This design was run with modified .lib files in place of the original ASAP7 PDK's. Gate delays, capacitances and power were changed (see the excerpt below), so these are not the results of the original ASAP7. The PDK's .lef, .gds and wire RC files are unchanged.

[src/rtl/vector_loader.sv]
// vector_loader: assembles streamed scalar elements into an N-lane vector and pulses vec_set to commit it
// Ports: clk/rst (sync active-high); start+len begin a load (len 0 or >N means N); abort cancels a fill;
// in_data/in_valid/in_ready element stream; vec_out lanes (lane i = i-th element); vec_set one-cycle commit;
// busy high in FILL and COMMIT; count elements accepted in the current load.
module vector_loader #(
  parameter int BITS = 8,
  parameter int N = 64,
  parameter int LEN_W = $clog2(N) + 1
) (
  input  logic             clk,
  input  logic             rst,
  input  logic             start,
  input  logic [LEN_W-1:0] len,
  input  logic             abort,
  input  logic [BITS-1:0]  in_data,
  input  logic             in_valid,
  output logic             in_ready,
  output logic [BITS-1:0]  vec_out [N-1:0],
  output logic             vec_set,
  output logic             busy,
  output logic [LEN_W-1:0] count
);
  typedef enum logic [1:0] {IDLE, FILL, COMMIT} state_t;
  state_t           state_q;
  logic [LEN_W-1:0] eff_q, count_q, count_d;
  logic [BITS-1:0]  lanes_q [N-1:0];
  logic             ready_q, set_q, busy_q;
  assign count_d  = count_q + 1'b1;
  assign in_ready = ready_q;
  assign vec_set  = set_q;
  assign busy     = busy_q;
  assign count    = count_q;
  assign vec_out  = lanes_q;
  always_ff @(posedge clk) begin
    if (rst) begin
      state_q <= IDLE;
      eff_q   <= '0;
      count_q <= '0;
      lanes_q <= '{default: '0};
      ready_q <= 1'b0;
      set_q   <= 1'b0;
      busy_q  <= 1'b0;
    end else begin
      case (state_q)
        IDLE: if (start) begin
          eff_q   <= (len == '0 || len > LEN_W'(N)) ? LEN_W'(N) : len;
          count_q <= '0;
          lanes_q <= '{default: '0};
          state_q <= FILL;
          ready_q <= 1'b1;
          busy_q  <= 1'b1;
        end
        FILL: if (abort) begin
          state_q <= IDLE;
          ready_q <= 1'b0;
          busy_q  <= 1'b0;
        end else if (in_valid) begin
          lanes_q[count_q[LEN_W-2:0]] <= in_data;
          count_q <= count_d;
          if (count_d == eff_q) begin
            state_q <= COMMIT;
            ready_q <= 1'b0;
            set_q   <= 1'b1;
          end
        end
        COMMIT: begin
          state_q <= IDLE;
          set_q   <= 1'b0;
          busy_q  <= 1'b0;
        end
        default: state_q <= IDLE;
      endcase
    end
  end
endmodule

[config.mk]
export PLATFORM = asap7
export DESIGN_NAME = vector_loader
export DESIGN_NICKNAME = d
export VERILOG_FILES = /design/src/rtl/vector_loader.sv
export SDC_FILE = /design/constraint.sdc
export NUM_CORES = 1
export LEC_CHECK = 0
export ABC_CLOCK_PERIOD_IN_PS = 610
export BUFFER_PORTS_ARGS = -buffer_cell BUFx3_ASAP7_75t_R
export CORE_UTILIZATION = 50
export CORNER = TC
export CTS_BUF_LIST = BUFx4_ASAP7_75t_R BUFx8_ASAP7_75t_R
export CTS_CLUSTER_DIAMETER = 25
export DETAILED_ROUTE_END_ITERATION = 10
export PLACE_DENSITY = 0.72
export SYNTH_ARGS = -nofsm -noshare
export SYNTH_HDL_FRONTEND = slang
export SYNTH_SLANG_ARGS = --single-unit
export TC_NLDM_LIB_FILES = /design/modified/asap7sc7p5t_AO_RVT_TT_nldm_211120.lib /design/modified/asap7sc7p5t_INVBUF_RVT_TT_nldm_220122.lib /design/modified/asap7sc7p5t_OA_RVT_TT_nldm_211120.lib /design/modified/asap7sc7p5t_SIMPLE_RVT_TT_nldm_211120.lib /design/modified/asap7sc7p5t_SEQ_RVT_TT_nldm_220123.lib
[constraint.sdc]
# times in ps, capacitances in fF
create_clock -name clk -period 610 [get_ports clk]
set_input_delay 122 -clock clk [delete_from_list [all_inputs] [get_ports clk]]
set_output_delay 122 -clock clk [all_outputs]
set_load 3 [all_outputs]
[asap7_excerpts/config.mk]
# From asap7/config.mk (excerpt)
# The design's config.mk overrides what is set with ?=.
export DONT_USE_CELLS          = *x1p*_ASAP7* *xp*_ASAP7*
export DONT_USE_CELLS          += SDF* ICG*
export IO_PLACER_H             ?= M4
export IO_PLACER_V             ?= M5
export PLACE_DENSITY ?= 0.60
export MIN_ROUTING_LAYER       ?= M2
export MIN_CLK_ROUTING_LAYER   ?= M4
export MAX_ROUTING_LAYER       ?= M7
[asap7_excerpts/tech.lef]
# From asap7/lef/asap7_tech_1x_201209.lef (excerpt)
LAYER M1
  TYPE ROUTING ;
  DIRECTION VERTICAL ;
  PITCH 0.036 ;
  WIDTH 0.018 ;
END M1
LAYER M2
  TYPE ROUTING ;
  DIRECTION HORIZONTAL ;
  WIDTH 0.018 ;
  PITCH 0.045 0.036 ;
END M2
LAYER M3
  TYPE ROUTING ;
  DIRECTION VERTICAL ;
  PITCH 0.036 ;
  WIDTH 0.018 ;
END M3
LAYER M4
  TYPE ROUTING ;
  DIRECTION HORIZONTAL ;
  PITCH 0.048 ;
  WIDTH 0.024 ;
END M4
LAYER M5
  TYPE ROUTING ;
  DIRECTION VERTICAL ;
  PITCH 0.048 ;
  WIDTH 0.024 ;
END M5
LAYER M6
  TYPE ROUTING ;
  DIRECTION HORIZONTAL ;
  PITCH 0.064 ;
  WIDTH 0.032 ;
END M6
LAYER M7
  TYPE ROUTING ;
  DIRECTION VERTICAL ;
  PITCH 0.064 ;
  WIDTH 0.032 ;
  TYPE ROUTING ;
  DIRECTION VERTICAL ;
END M7
# From asap7/lef/asap7sc7p5t_28_R_1x_220121a.lef (excerpt)
SITE asap7sc7p5t
  CLASS CORE ;
  SIZE 0.054 BY 0.270 ;
END asap7sc7p5t
[asap7_excerpts/setRC.tcl]
# From asap7/setRC.tcl (excerpt)
# kohm/um and fF/um, for estimates until the routed wires are extracted.
set_layer_rc -layer M2 -resistance 4.62311E-02 -capacitance 1.84542E-01
set_layer_rc -layer M3 -resistance 3.63251E-02 -capacitance 1.53955E-01
set_layer_rc -layer M4 -resistance 2.03083E-02 -capacitance 1.89434E-01
set_layer_rc -layer M5 -resistance 1.93005E-02 -capacitance 1.71593E-01
set_layer_rc -layer M6 -resistance 1.18619E-02 -capacitance 1.76146E-01
set_layer_rc -layer M7 -resistance 1.25311E-02 -capacitance 1.47030E-01
set_wire_rc -signal -resistance 3.23151E-02 -capacitance 1.73323E-01
set_wire_rc -clock -resistance 5.13971E-02 -capacitance 1.44549E-01
[asap7_excerpts/modified/cells.lib]
/* Modified .lib (not the original ASAP7 values) */
/* Excerpt of the modified library that the flow read. It holds, for a selection of cell families,
   the type with the most total area after synthesis (run 1). Some cells of the worst setup path
   after synthesis (run 1) are included. Some of that path's arcs have their delay table, with only
   the index points near the path's slews and loads. Where several tables fit an arc's edges, the
   slowest sets its delay; tables that set no delay on this path are left out. The other tables are
   samples, cut to their first index points. All files have the units and conditions of the first.
   Other cells, attributes and tables are omitted. */
/* /design/modified/asap7sc7p5t_AO_RVT_TT_nldm_211120.lib (modified) */
library (asap7sc7p5t_AO_RVT_TT_nldm_211120) {
  delay_model : table_lookup;
  capacitive_load_unit (1,ff);
  leakage_power_unit : "1pW";
  time_unit : "1ps";
  voltage_unit : "1V";
  nom_voltage : 0.7;
  lu_table_template (delay_template_7x7_x1) {
    variable_1 : input_net_transition;
    variable_2 : total_output_net_capacitance;
  }
  cell (AO21x1_ASAP7_75t_R) {
    area : 0.08748;
    pin (Y) {
      direction : output;
      function : "(A1 * A2) + (B)";
      timing () {
        related_pin : "A2";
        timing_sense : positive_unate;
        timing_type : combinational;
        cell_fall (delay_template_7x7_x1) {
          index_1 ("10, 20");
          index_2 ("0.72, 1.44, 2.88");
          values ( \
            "20.7273, 23.8078, 29.0363", \
            "23.8054, 26.8774, 32.1993" \
          );
        }
      }
    }
    pin (A1) {
      direction : input;
      capacitance : 0.428139;
    }
    pin (A2) {
      direction : input;
      capacitance : 0.438915;
    }
    pin (B) {
      direction : input;
      capacitance : 0.439467;
    }
  }
  cell (AOI21x1_ASAP7_75t_R) {
    area : 0.11664;
    leakage_power () {
      value : 114.263;
    }
    pin (Y) {
      direction : output;
      function : "(!A1 * !B) + (!A2 * !B)";
    }
    pin (A1) {
      direction : input;
      capacitance : 0.85664;
    }
    pin (A2) {
      direction : input;
      capacitance : 0.741733;
    }
    pin (B) {
      direction : input;
      capacitance : 0.873465;
    }
  }
}
/* /design/modified/asap7sc7p5t_INVBUF_RVT_TT_nldm_220122.lib (modified) */
library (asap7sc7p5t_INVBUF_RVT_TT_nldm_211120) {
  lu_table_template (delay_template_7x7_x1) {
    variable_1 : input_net_transition;
    variable_2 : total_output_net_capacitance;
  }
  cell (BUFx2_ASAP7_75t_R) {
    area : 0.0729;
    leakage_power () {
      value : 260.574;
    }
    pin (Y) {
      direction : output;
      function : "A";
      timing () {
        related_pin : "A";
        timing_sense : positive_unate;
        timing_type : combinational;
        cell_fall (delay_template_7x7_x1) {
          index_1 ("5, 10");
          index_2 ("1.44, 2.88, 5.76, 11.52");
          values ( \
            "13.8518, 16.1383, 20.0854, 27.344", \
            "15.1157, 17.4185, 21.3661, 28.6251" \
          );
        }
      }
    }
    pin (A) {
      direction : input;
      capacitance : 0.486194;
    }
  }
  cell (INVx1_ASAP7_75t_R) {
    area : 0.04374;
    leakage_power () {
      value : 87.4815;
    }
    pin (Y) {
      direction : output;
      function : "!A";
      timing () {
        related_pin : "A";
        timing_sense : negative_unate;
        timing_type : combinational;
        cell_fall (delay_template_7x7_x1) {
          index_1 ("5, 10, 20");
          index_2 ("0.72, 1.44, 2.88");
          values ( \
            "5.34461, 7.47264, 11.6395", \
            "6.86459, 9.04204, 13.2048", \
            "8.99443, 11.9031, 16.3775" \
          );
        }
      }
    }
    pin (A) {
      direction : input;
      capacitance : 0.632327;
    }
  }
}
/* /design/modified/asap7sc7p5t_OA_RVT_TT_nldm_211120.lib (modified) */
library (asap7sc7p5t_OA_RVT_TT_nldm_211120) {
  lu_table_template (delay_template_7x7_x1) {
    variable_1 : input_net_transition;
    variable_2 : total_output_net_capacitance;
  }
  power_lut_template (power_template_7x7_x1) {
    variable_1 : input_transition_time;
    variable_2 : total_output_net_capacitance;
  }
  cell (OAI22x1_ASAP7_75t_R) {
    area : 0.1458;
    leakage_power () {
      value : 151.312;
    }
    pin (Y) {
      direction : output;
      function : "(!A1 * !A2) + (!B1 * !B2)";
      timing () {
        related_pin : "B1";
        timing_sense : negative_unate;
        timing_type : combinational;
        when : "(A1 * !A2 * !B2)";
        cell_fall (delay_template_7x7_x1) {
          index_1 ("20, 40");
          index_2 ("0.72, 1.44");
          values ( \
            "10.042, 11.7833", \
            "12.574, 14.6427" \
          );
        }
      }
      internal_power () {
        related_pin : "B2";
        when : "(!A1 * A2 * !B1)";
        rise_power (power_template_7x7_x1) {
          index_1 ("5, 10, 20");
          index_2 ("0.72, 1.44");
          values ( \
            "0.505402, 0.506505", \
            "0.497401, 0.497594", \
            "0.490661, 0.493325" \
          );
        }
      }
    }
    pin (A1) {
      direction : input;
      capacitance : 0.984648;
    }
    pin (A2) {
      direction : input;
      capacitance : 1.11154;
    }
    pin (B1) {
      direction : input;
      capacitance : 0.900448;
    }
    pin (B2) {
      direction : input;
      capacitance : 1.03205;
    }
  }
}
/* /design/modified/asap7sc7p5t_SIMPLE_RVT_TT_nldm_211120.lib (modified) */
library (asap7sc7p5t_SIMPLE_RVT_TT_nldm_211120) {
  lu_table_template (delay_template_7x7_x1) {
    variable_1 : input_net_transition;
    variable_2 : total_output_net_capacitance;
  }
  power_lut_template (power_template_7x7_x1) {
    variable_1 : input_transition_time;
    variable_2 : total_output_net_capacitance;
  }
  cell (AND2x2_ASAP7_75t_R) {
    area : 0.08748;
    leakage_power () {
      value : 239.658;
    }
    pin (Y) {
      direction : output;
      function : "(A * B)";
      timing () {
        related_pin : "B";
        timing_sense : positive_unate;
        timing_type : combinational;
        cell_fall (delay_template_7x7_x1) {
          index_1 ("10, 20");
          index_2 ("1.44, 2.88, 5.76");
          values ( \
            "13.4536, 15.4762, 18.9179", \
            "15.8421, 17.8515, 21.3028" \
          );
        }
      }
      internal_power () {
        related_pin : "B";
        rise_power (power_template_7x7_x1) {
          index_1 ("5, 10, 20");
          index_2 ("1.44, 2.88, 5.76");
          values ( \
            "0.155836, 0.162891, 0.170115", \
            "0.152826, 0.159804, 0.167194", \
            "0.147404, 0.151454, 0.157898" \
          );
        }
      }
    }
    pin (A) {
      direction : input;
      capacitance : 0.478493;
    }
    pin (B) {
      direction : input;
      capacitance : 0.521059;
    }
  }
  cell (NAND2x2_ASAP7_75t_R) {
    area : 0.1458;
    leakage_power () {
      value : 228.089;
    }
    pin (Y) {
      direction : output;
      function : "(!A) + (!B)";
      timing () {
        related_pin : "A";
        timing_sense : negative_unate;
        timing_type : combinational;
        cell_rise (delay_template_7x7_x1) {
          index_1 ("5, 10, 20");
          index_2 ("1.44, 2.88, 5.76");
          values ( \
            "9.48336, 12.2766, 17.5347", \
            "11.0414, 13.7965, 19.2188", \
            "14.3944, 17.1948, 22.573" \
          );
        }
      }
    }
    pin (A) {
      direction : input;
      capacitance : 1.96049;
    }
    pin (B) {
      direction : input;
      capacitance : 2.08031;
    }
  }
  cell (NOR2x1_ASAP7_75t_R) {
    area : 0.08748;
    leakage_power () {
      value : 80.4215;
    }
    pin (Y) {
      direction : output;
      function : "(!A * !B)";
      timing () {
        related_pin : "A";
        timing_sense : negative_unate;
        timing_type : combinational;
        cell_rise (delay_template_7x7_x1) {
          index_1 ("5, 10");
          index_2 ("0.72, 1.44, 2.88");
          values ( \
            "6.2674, 8.16202, 11.8945", \
            "7.28277, 9.19235, 12.9442" \
          );
        }
      }
    }
    pin (A) {
      direction : input;
      capacitance : 0.771047;
    }
    pin (B) {
      direction : input;
      capacitance : 0.783229;
    }
  }
  cell (OR3x1_ASAP7_75t_R) {
    area : 0.08748;
    leakage_power () {
      value : 175.84;
    }
    pin (Y) {
      direction : output;
      function : "(A) + (B) + (C)";
      timing () {
        related_pin : "C";
        timing_sense : positive_unate;
        timing_type : combinational;
        cell_fall (delay_template_7x7_x1) {
          index_1 ("5, 10, 20");
          index_2 ("0.72, 1.44");
          values ( \
            "19.2928, 21.7596", \
            "20.0611, 22.5429", \
            "21.5021, 23.9805" \
          );
        }
      }
    }
    pin (A) {
      direction : input;
      capacitance : 0.485037;
    }
    pin (B) {
      direction : input;
      capacitance : 0.453511;
    }
    pin (C) {
      direction : input;
      capacitance : 0.453745;
    }
  }
  cell (XOR2x2_ASAP7_75t_R) {
    area : 0.16038;
    leakage_power () {
      value : 454.66;
    }
    pin (Y) {
      direction : output;
      function : "(A * !B) + (!A * B)";
      timing () {
        related_pin : "A";
        timing_sense : positive_unate;
        timing_type : combinational;
        when : "!B";
        cell_rise (delay_template_7x7_x1) {
          index_1 ("5, 10");
          index_2 ("1.44, 2.88, 5.76");
          values ( \
            "17.022, 19.9089, 24.8565", \
            "17.9134, 20.7983, 25.7458" \
          );
        }
      }
    }
    pin (A) {
      direction : input;
      capacitance : 0.985296;
    }
    pin (B) {
      direction : input;
      capacitance : 1.04007;
    }
  }
}
/* /design/modified/asap7sc7p5t_SEQ_RVT_TT_nldm_220123.lib (modified) */
library (asap7sc7p5t_SEQ_RVT_TT_nldm_220123) {
  lu_table_template (delay_template_7x7) {
    variable_1 : input_net_transition;
    variable_2 : total_output_net_capacitance;
  }
  power_lut_template (passive_power_template_7x1) {
    variable_1 : input_transition_time;
  }
  cell (DFFHQNx1_ASAP7_75t_R) {
    area : 0.2916;
    leakage_power () {
      value : 277.982;
    }
    pin (QN) {
      direction : output;
      function : "IQN";
      timing () {
        related_pin : "CLK";
        timing_sense : non_unate;
        timing_type : rising_edge;
        cell_rise (delay_template_7x7) {
          index_1 ("5, 10");
          index_2 ("0.72, 1.44, 2.88");
          values ( \
            "34.2265, 37.7837, 43.5773", \
            "35.4862, 39.0475, 44.8423" \
          );
        }
      }
    }
    pin (CLK) {
      direction : input;
      capacitance : 0.337063;
      internal_power () {
        when : "(!D * !QN)";
        fall_power (passive_power_template_7x1) {
          index_1 ("5, 10");
          values ( \
            "0.504977, 0.501956" \
          );
        }
      }
    }
    pin (D) {
      direction : input;
      capacitance : 0.396764;
    }
    ff (IQN,IQNN) {
      clocked_on : "CLK";
      next_state : "!D";
    }
  }
}
The following results are with the modified .lib, not the original.
# The excerpt's cells in the synthesized netlist (run 1)
synth_cell_usage:
  columns: ["cell_type", "n", "area_um2"]
  rows:
  - ["DFFHQNx1", 531, 154.840]
  - ["OAI22x1", 512, 74.650]
  - ["AND2x2", 519, 45.402]
  - ["INVx1", 531, 23.226]
  - ["BUFx2", 188, 13.705]
  - ["NAND2x2", 56, 8.165]
  - ["AOI21x1", 67, 7.815]
  - ["NOR2x1", 14, 1.225]
  - ["AO21x1", 10, 0.875]
  - ["OR3x1", 10, 0.875]
  - ["XOR2x2", 5, 0.802]
  - ["other types (19)", 100, 9.798]
  - ["total", 2543, 341.376]

# Cell delays on the worst setup path before layout (run 1)
# OpenSTA, ideal clock, no wires.
synth_launch:
  path_kind: "in2reg"
  port_arrival_ps: 122.0
synth_arcs:
  columns: ["cell_type", "pins", "edge_in_out", "in_slew_ps", "output_load_fF", "arc_delay_ps", "t_out_ps"]
  rows:
  - ["INVx1", "A->Y", "rise->fall", 0.0, 1.39, 5.8, 127.8]
  - ["OR3x1", "C->Y", "fall->fall", 9.3, 1.18, 21.5, 149.3]
  - ["AO21x1", "A2->Y", "fall->fall", 10.6, 0.49, 19.9, 169.2]
  - ["BUFx2", "A->Y", "fall->fall", 8.6, 1.94, 15.6, 184.8]
  - ["BUFx2", "A->Y", "fall->fall", 8.5, 7.39, 23.0, 207.8]
  - ["BUFx3", "A->Y", "fall->fall", 21.7, 8.72, 23.9, 231.7]
  - ["AOI21x1", "B->Y", "fall->rise", 18.0, 0.49, 13.4, 245.1]
  - ["BUFx2", "A->Y", "rise->rise", 20.0, 7.40, 26.1, 271.3]
  - ["OAI22x1", "B1->Y", "rise->fall", 27.0, 0.52, 10.4, 281.7]
  - ["AND2x2", "B->Y", "fall->fall", 17.9, 0.39, 13.9, 295.6]
synth_path_end:
  arrival_time_ps: 295.6
  required_ps: 606.7
  slack_ps: 311.1

The following results are with the modified .lib, not the original.
==> impl_results.md, run 1 <==
* Worst setup path end: vec_out[502]
* Clk Tree Root Cell: BUFx8
* Leak Pwr at 0.6211 µW
* Worst Reg-to-Reg Cells at 6
* Routed wire length at 9.136 mm
* Worst Setup SP: abort
* Core Rows at 96
* Final hold violations at 0
* Vias per cell at 7.470
* CP startpoint kind: input pin
* Routed Antenna Nets at 0
* Main flop type after synthesis: DFFHQNx1
* #FFs+latches synth at 531
* Slew Limit Headroom at 0.2013
* Yosys cell types at 30
* Remaining global-route overflow at 0
* Slew at the pin with the worst max-slew slack at 255.6 ps
* Post-synthesis compound-gate area fraction at 0.2516
* Die footprint at 791.2 µm²
* WP data required at 668 ps
* Routed M3 length at 4.362 mm
* Pin count of the biggest net entering global routing at 152
* Xor and xnor fraction of the mapped netlist area at 0.003289
* Post-synthesis instance total at 2,543
* WP data arrival at 403 ps
* Hold WS at 39.95 ps
* Dpl cells at 3,141
* Diode count at 0
* Vias in the first global route at 22.46k
* Outcome: finished, final reports clean
* Simple-Gate Fraction of Synth Area at 0.1761
* Sequential fraction of the synthesis area at 0.4536
* Top fanout value on the critical path at 21
* Clk Latency, worst-skew pair at 64 ps
* Chip Height at 28.13 µm
* Area grow syn2layout at 15.70%
* Min cycle time layout at 345.1 ps
* Post-place instance area at 382.4 µm²
* 1st-pass router iterations at 4
* Total Routing Usage GR at 0.1343
* Reg-to-reg slack, setup at 275 ps
* Vias at 24.19k
* Synthesized cell area at 341.4 µm²
* Final GP Congestion at 0.5863
* DRC viols at 0
* M2 Wirelength at 3.401 mm
* Sum Neg Setup Slack at 0 ps
* Clock skew at 3.862 ps
* Clock Tree Buf Depth at 3
* M4 routed WL at 998 µm
* Max Slew Vio Count at 0
* CTS clk-pin slew, worst paths at 10 ps
* Starting Density at 0.5050
* Setup violators final at 0
* Post-Syn Area per Cell at 0.1342 µm²
* First-pass GRT wire length at 13.47 mm
* Core Box Area at 676.0 µm²
* Maxcap violations at 0
* DR WL/cell at 2.821 µm
* Final net count at 2,979
* H-tree Lvls at 2
* Syn_nets at 2,563
* Pwr dens at 4585 mW/mm²
* Post-CTS Hold Buffers at 0
* Detailed Place HPWL at 6.214 mm
* Worst VDD drop at 2.278 mV
* Postcts setup bufs at 0
* CTS sink cnt at 531
* Non-filler cells, final at 3,238
* Area share of fa/ha/maj cells after synthesis at 0
* Total CTS buffers at 57
* Worst r2r dst: vec_out[502]
* Unrepaired setup endpoints after global routing: false
* Port Buf Inserts at 541
* Top-Level Pins at 542
* Kind of critical path: in2reg
* Share of cells above drive strength 1 at 0.4211
* Cts repair resizes at 0
* Hold Path Class: reg2reg
* FF-to-FF Start: state_q[0]
* Setup crit end kind: flip-flop
* First DRT Iteration DRCs at 506
* Fmax at 2898 MHz
* Ys async rst share at 0
* Yosys Warn Count at 1
* DIE WIDTH at 28.13 µm
* Largest family of logic cells by synthesized area: compound AO/OA/AOI/OAI gates
* Post-route cell area at 395.0 µm²
* CTS tree: built
* Crit share post-route at 0.5657
[final cells by class]
| cell class | instances | area (µm²) |
|---|---|---|
| fill | 3422 | 281.1 |
| sequential | 531 | 154.8 |
| multi-input combinational | 1267 | 147.2 |
| timing repair buffer | 569 | 49.95 |
| inverter | 533 | 23.39 |
| clock buffer | 66 | 10.89 |
| tap | 241 | 7.028 |
| clock inverter | 31 | 1.691 |
[cells in the mapped netlist (10+ instances only)]
cell type	n	area [µm²]
AND2x2	519	45.40
AOI21x1	67	7.815
DFFHQNx1	531	154.8
NOR2x1	14	1.225
OAI22x1	512	74.65
NAND2x2	56	8.165
AND3x1	21	1.837
BUFx2	188	13.71
OR3x1	10	0.8748
INVx1	531	23.23
AO21x1	10	0.8748
OA21x2	11	1.123
NAND2x1	20	1.750
BUFx3	15	1.312
[worst min-delay path by stage]
stage          startpoint       to  slack (ps)  depth (start not counted)
2_1_floorplan     vec_set  vec_set          38                          1
3_3_place_gp      vec_set  vec_set          40                          1
3_5_place_dp      vec_set  vec_set          40                          1
4_1_cts           vec_set  vec_set          40                          1
5_1_grt           vec_set  vec_set          42                          1
6_report          vec_set  vec_set          40                          1
[placed cells by master, fill, tap and decap left out, types with 14 or more instances in the layout]
| cell type | n |
|---|---|
| INVx1 | 538 |
| AOI21x1 | 67 |
| NAND2x2 | 56 |
| OAI22x1 | 512 |
| BUFx3 | 566 |
| NOR2x1 | 14 |
| AND2x2 | 519 |
| INVx2 | 25 |
| BUFx8 | 57 |
| DFFHQNx1 | 531 |
| AND3x1 | 21 |
| NAND2x1 | 20 |
[critical path, cell delays in order]
cell     delay (ps)
BUFx3            13
INVx1             9
AND4x1           35
NAND2x1         125
BUFx3            52
OAI22x1          15
AND2x2           14
[kinds of logic after synthesis]
kind of cell    count (synthesis)
buf+inv                       745
simple gates                  649
compound gates                611
flops                         531
xor+xnor                        7
[stage by stage]
stage | power [µW] | worst slack (ps) | util
2_1_floorplan | 1060 | 311.1 | -
6_report | 1811 | 264.9 | 0.5842
5_1_grt | 1851 | 261.3 | 0.5842
4_1_cts | 1815 | 273.2 | 0.5842
3_3_place_gp | 1058 | 213.8 | 0.5656
3_5_place_dp | 1059 | 209.4 | 0.5656
[flip-flops by register name, summed over array words and instances (netlist names)]
register  count
state_q       2
busy          1
vec_set       1
count         7
in_ready      1
vec_out     512
eff_q         7
[layer usage]
| layer | GRT usage | up-vias |
|---|---|---|
| M2 | 0.3046 | 13170 |
| M3 | 0.2723 | 1683 |
| M5 | 0.03219 | 4 |
| M4 | 0.04749 | 403 |
| M6 | 0 | 0 |
| M7 | 0 | - |
| M1 | - | 8930 |
[power by group]
part	total (µW)	switching, µW	internal, µW	leakage, µW
Sequential	922	1.58	920	0.140
Clock	772	295	477	0.0304
Combinational	117	94.6	21.9	0.450
No activity file was read; power rests on OpenSTA's default activity.
==> inputs of run 2 (changes only) <==
--- a/config.mk
+++ b/config.mk
@@ -5,14 +5,14 @@
 export SDC_FILE = /design/constraint.sdc
 export NUM_CORES = 1
 export LEC_CHECK = 0
-export ABC_CLOCK_PERIOD_IN_PS = 610
+export ABC_CLOCK_PERIOD_IN_PS = 305
 export BUFFER_PORTS_ARGS = -buffer_cell BUFx3_ASAP7_75t_R
 export CORE_UTILIZATION = 50
 export CORNER = TC
 export CTS_BUF_LIST = BUFx4_ASAP7_75t_R BUFx8_ASAP7_75t_R
 export CTS_CLUSTER_DIAMETER = 25
 export DETAILED_ROUTE_END_ITERATION = 10
-export PLACE_DENSITY = 0.72
+export PLACE_DENSITY = 0.75
 export SYNTH_ARGS = -nofsm -noshare
 export SYNTH_HDL_FRONTEND = slang
 export SYNTH_SLANG_ARGS = --single-unit
==> constraint.sdc (replaced) <==
# times in ps, capacitances in fF
create_clock -name clk -period 305 [get_ports clk]
set_input_delay 61 -clock clk [delete_from_list [all_inputs] [get_ports clk]]
set_output_delay 61 -clock clk [all_outputs]
set_load 3 [all_outputs]
The following results are with the modified .lib, not the original.
==> run 2 against run 1 <==
Compared with the run above: first-iteration DRC count up 29%; design area increased by 1.6%; via count up 1.0%; non-clock buffer count grew 42; global-route usage shrank 0.081 points; clock skew grew 1.2 ps; routed wire length fell by 0.70%; sequential share of layout area decreased by 0.61 points; sequential power increased by 100%; clock-buffer cell count increased by 6; clock power rose by 110%; cell count increased by 1.7%.
==> impl_results.md, run 2 (same netlist as run 1, synthesis figures left out) <==
* Outcome: finished, final reports clean
* Commonest non-fill, non-tap cell in the layout: BUFx3
* 1st-pass router iterations at 4
* Remaining global-route overflow at 0
* Crit path max-delay cell type: AND4x1
* Routed Antenna Nets at 0
* WP data required at 359 ps
* Starting Density at 0.5050
* Routed M3 length at 4.350 mm
* Share of cells above drive strength 1 at 0.4276
* Clk Tree Root Cell: BUFx8
* Leak Pwr at 0.6453 µW
* Vias per cell at 7.422
* Clock Tree Buf Depth at 3
* M4 routed WL at 1.078 mm
* Chip Height at 28.13 µm
* Fmax at 3486 MHz
* Final hold violations at 0
* Port Buf Inserts at 541
* Detailed Place HPWL at 6.464 mm
* Diode count at 0
* Setup violators final at 0
* Crit share post-route at 0.9405
* Top-Level Pins at 542
* Slew at the pin with the worst max-slew slack at 182.7 ps
* Post-place instance area at 387.4 µm²
* M4 GRT Util at 0.04768
* Unrepaired setup endpoints after global routing: false
* Final WS setup at 18.15 ps
* Util after Layout at 0.5934
* CTS clk-pin slew, worst paths at 11 ps
* DIE WIDTH at 28.13 µm
* Clk Latency, worst-skew pair at 65 ps
* CP delay by family, top: simple AND/OR/NAND/NOR gates
* Pwr dens at 9287 mW/mm²
* GR peak layer: M2
* Worst VDD drop at 4.442 mV
* DP Worst Slack at 12.99 ps
* Total Routing Usage GR at 0.1335
* CTS sink cnt at 531
* Top fanout value on the critical path at 35
* Final net count at 3,022
* CP startpoint kind: flip-flop
* Area grow syn2layout at 17.52%
* DRC viols at 0
* Largest register FFs at 512
* Critical path, cell by cell: INVx1 > AND4x1 > NAND2x1 > BUFx6f > OAI22x1 > AND2x2
* WP data arrival at 341 ps
* CTS tree: built
* First-pass GRT wire length at 13.45 mm
* Max Slew Vio Count at 0
* Bufs and invs on worst path at 2
* DR WL/cell at 2.755 µm
* Core Rows at 96
* M3 GRT Util at 0.2715
* Core Box Area at 676.0 µm²
* M2 Track Usage GR at 0.2981
* Kind of critical path: reg2reg
* Slew Limit Headroom at 0.4292
* Die footprint at 791.2 µm²
* Total CTS buffers at 58
* Sum Neg Setup Slack at 0 ps
* Max stage delay on crit path at 59 ps
* Setup crit end kind: flip-flop
* Non-filler cells, final at 3,293
* Clock skew at 5.028 ps
* M2 Wirelength at 3.230 mm
* H-tree Lvls at 2
* Final GP Congestion at 0.5959
* Pin count of the biggest net entering global routing at 82
* First DRT Iteration DRCs at 652
* Maxcap violations at 0
* Min cycle time layout at 286.9 ps
* Routed wire length at 9.072 mm
* Hold Path Class: in2reg
* Vias in the first global route at 22.87k
* Vias at 24.44k
* Post-route cell area at 401.2 µm²
* Postcts setup bufs at 0
* Commonest non-fill, non-tap cells in the layout: BUFx3, INVx1, DFFHQNx1
* Dpl cells at 3,183
## run 2: cell count changes in the layout (fill, tap and decap cells not counted), moves of 2 or more
cell and change:
BUFx3 +19, BUFx4 +2, BUFx6f +23, BUFx8 +4, INVx1 +13, INVx2 -9, INVx3 +2
## run 2: final timing paths
check / slack, ps / from / cells past startpoint / endpoint
max: 18 / state_q[0] / 6 / vec_out[101]
min reg2reg: 40 / vec_set / 1 / vec_set
max reg2reg: 18 / state_q[0] / 6 / vec_out[101]
min: 11 / rst / 2 / count[3]
## run 2: layout make-up
type | count | area (µm²)
Clock buffer | 72 | 11.80
Multi-Input combinational cell | 1267 | 147.2
Fill cell | 3346 | 274.9
Clock inverter | 38 | 1.968
Tap cell | 241 | 7.028
Sequential cell | 531 | 154.8
Inverter | 533 | 23.39
Timing Repair Buffer | 611 | 54.97
## run 2: repair_timing
action	CTS	global route
gates resized for setup	0	1
endpoints found under the setup margin	0	20
hold buffers	0	0
## run 2: per-layer routing
metal,vias up,part of all wire
M3,1737,0.48
M4,430,0.12
M7,-,0
M2,13240,0.36
M6,2,0
M1,9028,-
M5,2,0.045
## run 2: power breakdown
group | internal [µW] | switching (µW)
clock network | 1030 | 606
registers | 1840 | 3.17
logic | 54.1 | 189
total | 2930 | 799
## run 2: stage by stage
step           power [µW]  hold WS [ps]
2_1_floorplan        2120         37.92
3_3_place_gp         2127         39.69
3_5_place_dp         2129         39.48
4_1_cts              3730         8.213
5_1_grt              3807         7.580
6_report             3725         11.01
